**config.mk**
```make
export PLATFORM = ihp-sg13g2
export DESIGN_NAME = contador_ocupacion_flat
export DESIGN_NICKNAME = d
export VERILOG_FILES = /design/src/rtl/estacionamiento_pkg.sv /design/src/rtl/contador_ocupacion_if.sv /design/src/rtl/bcd_digito.sv /design/src/rtl/contador_ocupacion.sv /design/src/flat_wrapper.sv
export SDC_FILE = /design/constraint.sdc
export NUM_CORES = 1
export LEC_CHECK = 0
export ABC_AREA = 1
export ABC_CLOCK_PERIOD_IN_PS = 1400
export BUFFER_PORTS_ARGS = -buffer_cell sg13g2_buf_2
export CORE_MARGIN = 25
export CORE_UTILIZATION = 34
export CTS_CLUSTER_SIZE = 7
export DETAILED_ROUTE_END_ITERATION = 7
export PLACE_DENSITY_LB_ADDON = 0.12
export SLEW_MARGIN = 0
export SYNTH_ARGS = -nofsm -noshare
export SYNTH_HDL_FRONTEND = slang
export SYNTH_HIERARCHICAL = 1
export SYNTH_SLANG_ARGS = --single-unit
```
**constraint.sdc**
```tcl
create_clock -name clk -period 1.4 [get_ports clk]
set_input_delay 0.28 -clock clk [delete_from_list [all_inputs] [get_ports clk]]
set_output_delay 0.28 -clock clk [all_outputs]
set_load 0.03 [all_outputs]
```
**src/rtl/estacionamiento_pkg.sv**
```systemverilog
// Shared definitions for the parking-lot entry/exit FSM and the
// occupancy counter that consumes its pulses.
package estacionamiento_pkg;

    typedef enum logic [1:0] {
        S_VACIO   = 2'd0,
        S_PARCIAL = 2'd1,
        S_LLENO   = 2'd2
    } estado_t;

    // 2-bit sensor codes {barrier A, barrier B} seen by the entry/exit FSM
    localparam logic [1:0] SENSOR_NINGUNO = 2'b00;
    localparam logic [1:0] SENSOR_A       = 2'b10;
    localparam logic [1:0] SENSOR_B       = 2'b01;
    localparam logic [1:0] SENSOR_AMBOS   = 2'b11;

endpackage

```
**src/rtl/contador_ocupacion_if.sv**
```systemverilog
// Event inputs and occupancy outputs of the parking occupancy counter.
interface contador_ocupacion_if #(
    parameter int ANCHO = 7
);
    logic             entrada;
    logic             salida;
    logic             clr_error;
    logic [ANCHO-1:0] ocupados;
    logic [ANCHO-1:0] libres;
    logic [3:0]       bcd_dec;
    logic [3:0]       bcd_uni;
    logic             vacio;
    logic             lleno;
    logic             error;

    modport master (
        output entrada, salida, clr_error,
        input  ocupados, libres, bcd_dec, bcd_uni,
        input  vacio, lleno, error
    );

    modport slave (
        input  entrada, salida, clr_error,
        output ocupados, libres, bcd_dec, bcd_uni,
        output vacio, lleno, error
    );
endinterface

```
**src/rtl/bcd_digito.sv**
```systemverilog
// One registered up/down BCD digit; carry/borrow feed the next digit
// in the same cycle the digit wraps.
module bcd_digito (
    input  logic       clk,
    input  logic       rst,
    input  logic       inc,
    input  logic       dec,
    output logic [3:0] digito,
    output logic       carry,
    output logic       borrow
);
    logic [3:0] digito_q;
    logic [3:0] digito_d;

    always_comb begin
        digito_d = digito_q;
        if (inc) begin
            digito_d = (digito_q == 4'd9) ? 4'd0 : digito_q + 4'd1;
        end else if (dec) begin
            digito_d = (digito_q == 4'd0) ? 4'd9 : digito_q - 4'd1;
        end
    end

    always_ff @(posedge clk) begin
        if (rst) begin
            digito_q <= 4'd0;
        end else begin
            digito_q <= digito_d;
        end
    end

    assign carry  = inc && (digito_q == 4'd9);
    assign borrow = dec && !inc && (digito_q == 4'd0);
    assign digito = digito_q;
endmodule

```
**src/rtl/contador_ocupacion.sv**
```systemverilog
// Parking occupancy counter: FSM, binary count/free registers, sticky
// error flag and a two-digit BCD mirror of the count.
module contador_ocupacion
    import estacionamiento_pkg::*;
#(
    parameter int CAPACIDAD = 20,
    parameter int ANCHO     = 7
) (
    input  logic                 clk,
    input  logic                 rst,
    contador_ocupacion_if.slave  bus
);
    localparam logic [ANCHO-1:0] UNO = ANCHO'(1);
    localparam logic [ANCHO-1:0] CAP = ANCHO'(CAPACIDAD);

    estado_t          estado_q, estado_d;
    logic [ANCHO-1:0] ocupados_q;
    logic [ANCHO-1:0] libres_q;
    logic             vacio_q;
    logic             lleno_q;
    logic             error_q;

    logic solo_ent, solo_sal;
    logic inc_ev, dec_ev, err_ev;

    // simultaneous entrada/salida cancel out in every state
    assign solo_ent = bus.entrada && !bus.salida;
    assign solo_sal = bus.salida && !bus.entrada;
    assign inc_ev   = solo_ent && (estado_q != S_LLENO);
    assign dec_ev   = solo_sal && (estado_q != S_VACIO);
    assign err_ev   = (solo_ent && (estado_q == S_LLENO))
                   || (solo_sal && (estado_q == S_VACIO));

    always_comb begin
        estado_d = estado_q;
        unique case (estado_q)
            S_VACIO: begin
                if (inc_ev) begin
                    estado_d = (CAPACIDAD == 1) ? S_LLENO : S_PARCIAL;
                end
            end
            S_PARCIAL: begin
                if (inc_ev && (ocupados_q + UNO == CAP)) begin
                    estado_d = S_LLENO;
                end else if (dec_ev && (ocupados_q == UNO)) begin
                    estado_d = S_VACIO;
                end
            end
            S_LLENO: begin
                if (dec_ev) begin
                    estado_d = (CAPACIDAD == 1) ? S_VACIO : S_PARCIAL;
                end
            end
            default: estado_d = S_VACIO;
        endcase
    end

    always_ff @(posedge clk) begin
        if (rst) begin
            estado_q   <= S_VACIO;
            ocupados_q <= '0;
            libres_q   <= CAP;
            vacio_q    <= 1'b1;
            lleno_q    <= 1'b0;
            error_q    <= 1'b0;
        end else begin
            estado_q <= estado_d;
            vacio_q  <= (estado_d == S_VACIO);
            lleno_q  <= (estado_d == S_LLENO);
            if (inc_ev) begin
                ocupados_q <= ocupados_q + UNO;
                libres_q   <= libres_q - UNO;
            end else if (dec_ev) begin
                ocupados_q <= ocupados_q - UNO;
                libres_q   <= libres_q + UNO;
            end
            // a new illegal event wins over a same-cycle clear
            error_q <= (error_q && !bus.clr_error) || err_ev;
        end
    end

    logic carry_uni, borrow_uni;
    logic unused_carry_dec, unused_borrow_dec;

    bcd_digito u_uni (
        .clk    (clk),
        .rst    (rst),
        .inc    (inc_ev),
        .dec    (dec_ev),
        .digito (bus.bcd_uni),
        .carry  (carry_uni),
        .borrow (borrow_uni)
    );

    bcd_digito u_dec (
        .clk    (clk),
        .rst    (rst),
        .inc    (carry_uni),
        .dec    (borrow_uni),
        .digito (bus.bcd_dec),
        .carry  (unused_carry_dec),
        .borrow (unused_borrow_dec)
    );

    assign bus.ocupados = ocupados_q;
    assign bus.libres   = libres_q;
    assign bus.vacio    = vacio_q;
    assign bus.lleno    = lleno_q;
    assign bus.error    = error_q;
endmodule
```
**src/flat_wrapper.sv**
```systemverilog
// flat-port wrapper written by rule: the top's interface ports become plain ports
module contador_ocupacion_flat import estacionamiento_pkg::*;
#(
    parameter int CAPACIDAD = 20,
    parameter int ANCHO     = 7
)
  (clk, rst, bus_entrada, bus_salida, bus_clr_error, bus_ocupados, bus_libres, bus_bcd_dec, bus_bcd_uni, bus_vacio, bus_lleno, bus_error);
  contador_ocupacion_if #(.ANCHO(ANCHO)) bus_i ();
  input  logic clk;
  input  logic rst;
  input wire logic [$bits(bus_i.entrada)-1:0] bus_entrada;
  input wire logic [$bits(bus_i.salida)-1:0] bus_salida;
  input wire logic [$bits(bus_i.clr_error)-1:0] bus_clr_error;
  output wire logic [$bits(bus_i.ocupados)-1:0] bus_ocupados;
  output wire logic [$bits(bus_i.libres)-1:0] bus_libres;
  output wire logic [$bits(bus_i.bcd_dec)-1:0] bus_bcd_dec;
  output wire logic [$bits(bus_i.bcd_uni)-1:0] bus_bcd_uni;
  output wire logic [$bits(bus_i.vacio)-1:0] bus_vacio;
  output wire logic [$bits(bus_i.lleno)-1:0] bus_lleno;
  output wire logic [$bits(bus_i.error)-1:0] bus_error;
  assign bus_i.entrada = bus_entrada;
  assign bus_i.salida = bus_salida;
  assign bus_i.clr_error = bus_clr_error;
  assign bus_ocupados = bus_i.ocupados;
  assign bus_libres = bus_i.libres;
  assign bus_bcd_dec = bus_i.bcd_dec;
  assign bus_bcd_uni = bus_i.bcd_uni;
  assign bus_vacio = bus_i.vacio;
  assign bus_lleno = bus_i.lleno;
  assign bus_error = bus_i.error;
  contador_ocupacion #(.CAPACIDAD(CAPACIDAD), .ANCHO(ANCHO)) u_core (.clk(clk), .rst(rst), .bus(bus_i));
endmodule
```
==> flow_metrics.env <==
export IMPL_holdWs_ps=236.9
export IMPL_vias_per_cell=5.003
export IMPL_period_needed_ps=1246
export IMPL_postCtsHoldBufs=0
export IMPL_clkLatencyLatePin_ps=200
export IMPL_ctsResizeCount=0
export IMPL_dieArea_sq_um=21930
export IMPL_wl_metal3_um=2642
export IMPL_hold_class="primary input to flop"
export IMPL_final_common_cell="inv_1"
export IMPL_finalNonFillerCells=324
export IMPL_drv_cap=0
export IMPL_dr_first_iter_drc_count=98
export IMPL_critPathKind="flop to flop"
export IMPL_r2r_slack_ps=150
export IMPL_seqCellArea_sq_um=1274
export IMPL_max_slew_worst_pin_slew_ps=194.8
export IMPL_placementRows=25
export IMPL_cts_tree="built"
export IMPL_wl_metal2_um=3344
export IMPL_ir_drop_mv=3.535
export IMPL_slew_violations=0
export IMPL_final_cell_mix="inv_1 (33), buf_2 (31), nor2_1 (29)"
export IMPL_drt_total_wl_um=6016
export IMPL_post_synth_instance_area_sq_um=3271
export IMPL_place_ws_ps=-34.74
export IMPL_cp_arrival_ps=1330
export IMPL_first_global_vias=1674
export IMPL_hold_viol=0
export IMPL_crit_buf_inv=2
export IMPL_drc=0
export IMPL_power_density_nw_per_um2=437.2
export IMPL_placed_cells_incl_taps=317
export IMPL_rsz0062_at_grt="no"
export IMPL_io_buffers=29
export IMPL_path_max_fanout=5
export IMPL_critPathTopFamily="simple AND/OR/NAND/NOR gates"
export IMPL_cp_slowest_stage_delay_ps=190
export IMPL_grt_start_max_net_pins=9
export IMPL_fin_nets=329
export IMPL_slew_headroom_pct=92.23
export IMPL_postCtsSetupBuffers=0
export IMPL_start_util_pct=35.53
export IMPL_drv_fanout=0
export IMPL_dieWidth_um=148.1
export IMPL_clock_sinks=26
export IMPL_num_vias=1621
export IMPL_cp_common_cell="nand2_2"
export IMPL_crit_required_ps=1480
export IMPL_pin_count=30
export IMPL_cts_buffer_depth=2
export IMPL_crit_slowest_cell="dfrbpq_1"
export IMPL_fp_dieH_um=148.1
export IMPL_cts_clk_slew_worst_paths_ps=50
export IMPL_multiInputGateArea_sq_um=1711
export IMPL_place_gp_congestion=0.4837
export IMPL_fin_crit_sh_pct=89.01
export IMPL_overflow=0
export IMPL_grt_pass1_wl_um=9928
export IMPL_path_cells="inv_2, nand2_2, nand2_2, buf_2, nor2_2, nor2_2, nand4_1, nand2_1, nand2_2, nand2_2, nand2_2, nand2b_2, nor2b_2"
export IMPL_syn_area_per_cell_sq_um=13.03
export IMPL_setup_viol=0
export IMPL_postRouteAntennaNets=0
export IMPL_antenna_found_initial=0
export IMPL_synthCells=251
export IMPL_wire_per_inst_um=18.57
export IMPL_numCtsBuffers=5
export IMPL_area_growth_pct=18.52
export IMPL_nFillCells=633
export IMPL_cts_root_buffer="buf_4"
export IMPL_wl_metal4_um=29
export IMPL_start_kind="flop"
export IMPL_htreeDepth=2
export IMPL_dp_hpwl_um=4866
export IMPL_ys_warn_count=6
export IMPL_end_kind="flop"
export IMPL_fmax_ghz=0.8025
export IMPL_fin_skew_ps=4.366
export IMPL_taps=0
export IMPL_outcome="finished clean"
export IMPL_fin_ws_ps=153.9
export IMPL_drive_gt1_share_pct=24.07
export IMPL_leakagePower_uw=0.3377
export IMPL_grt_use_total_pct=3.949
export IMPL_drt_pass1_iterations=4
export IMPL_core_area_sq_um=9208
export IMPL_n_antenna_cell=0
export IMPL_fin_setup_tns_ps=0
[registers in the layout (all words and copies together), names as in the netlist]
register / cells
u_core/bus.error: 1
u_core/bus.libres: 7
u_core/bus.ocupados: 7
u_core/bus.vacio: 1
u_core/estado_q: 2
u_core/u_dec/digito: 4
u_core/u_uni/digito: 4
[cell type report]
class / instances / share of cell area, %
Multi-Input combinational cell: 180 / 44.13
Sequential cell: 26 / 32.85
Timing Repair Buffer: 45 / 9.874
Inverter: 40 / 6.130
Tie cell: 26 / 4.867
Clock buffer: 5 / 1.872
Clock inverter: 2 / 0.2808
[per-stage QoR]
stage                     power (uW)  instance area (sq um)  util, %
after floorplan                 1314                   3438        -
after global placement          1403                   3788    41.14
after detailed placement        1404                   3788    41.14
after CTS                       1717                   3872    42.05
after global routing            1785                   3877    42.11
final                           1695                   3877    42.11
[report_power, final]
part / switching [uW] / internal, uW
sequential: 36.0 / 1050
clock: 172 / 137
combinational: 188 / 109
[worst paths after layout]
path                   startpoint              endpoint  depth (start not counted)
max            u_core/estado_q[0]  u_core/bus.libres[6]                         13
min                           rst  u_core/bus.libres[1]                          2
max reg2reg    u_core/estado_q[0]  u_core/bus.libres[6]                         13
min reg2reg  u_core/bus.libres[1]  u_core/bus.libres[1]                          2
[per-layer routing]
metal	part of all wire [%]	track usage [%]	vias to the layer above
Metal1	-	-	948
Metal2	56	9.661	668
Metal3	44	6.486	5
Metal4	0.48	0	0
Metal5	0	0	-
(Power assumes the default switching activity.)
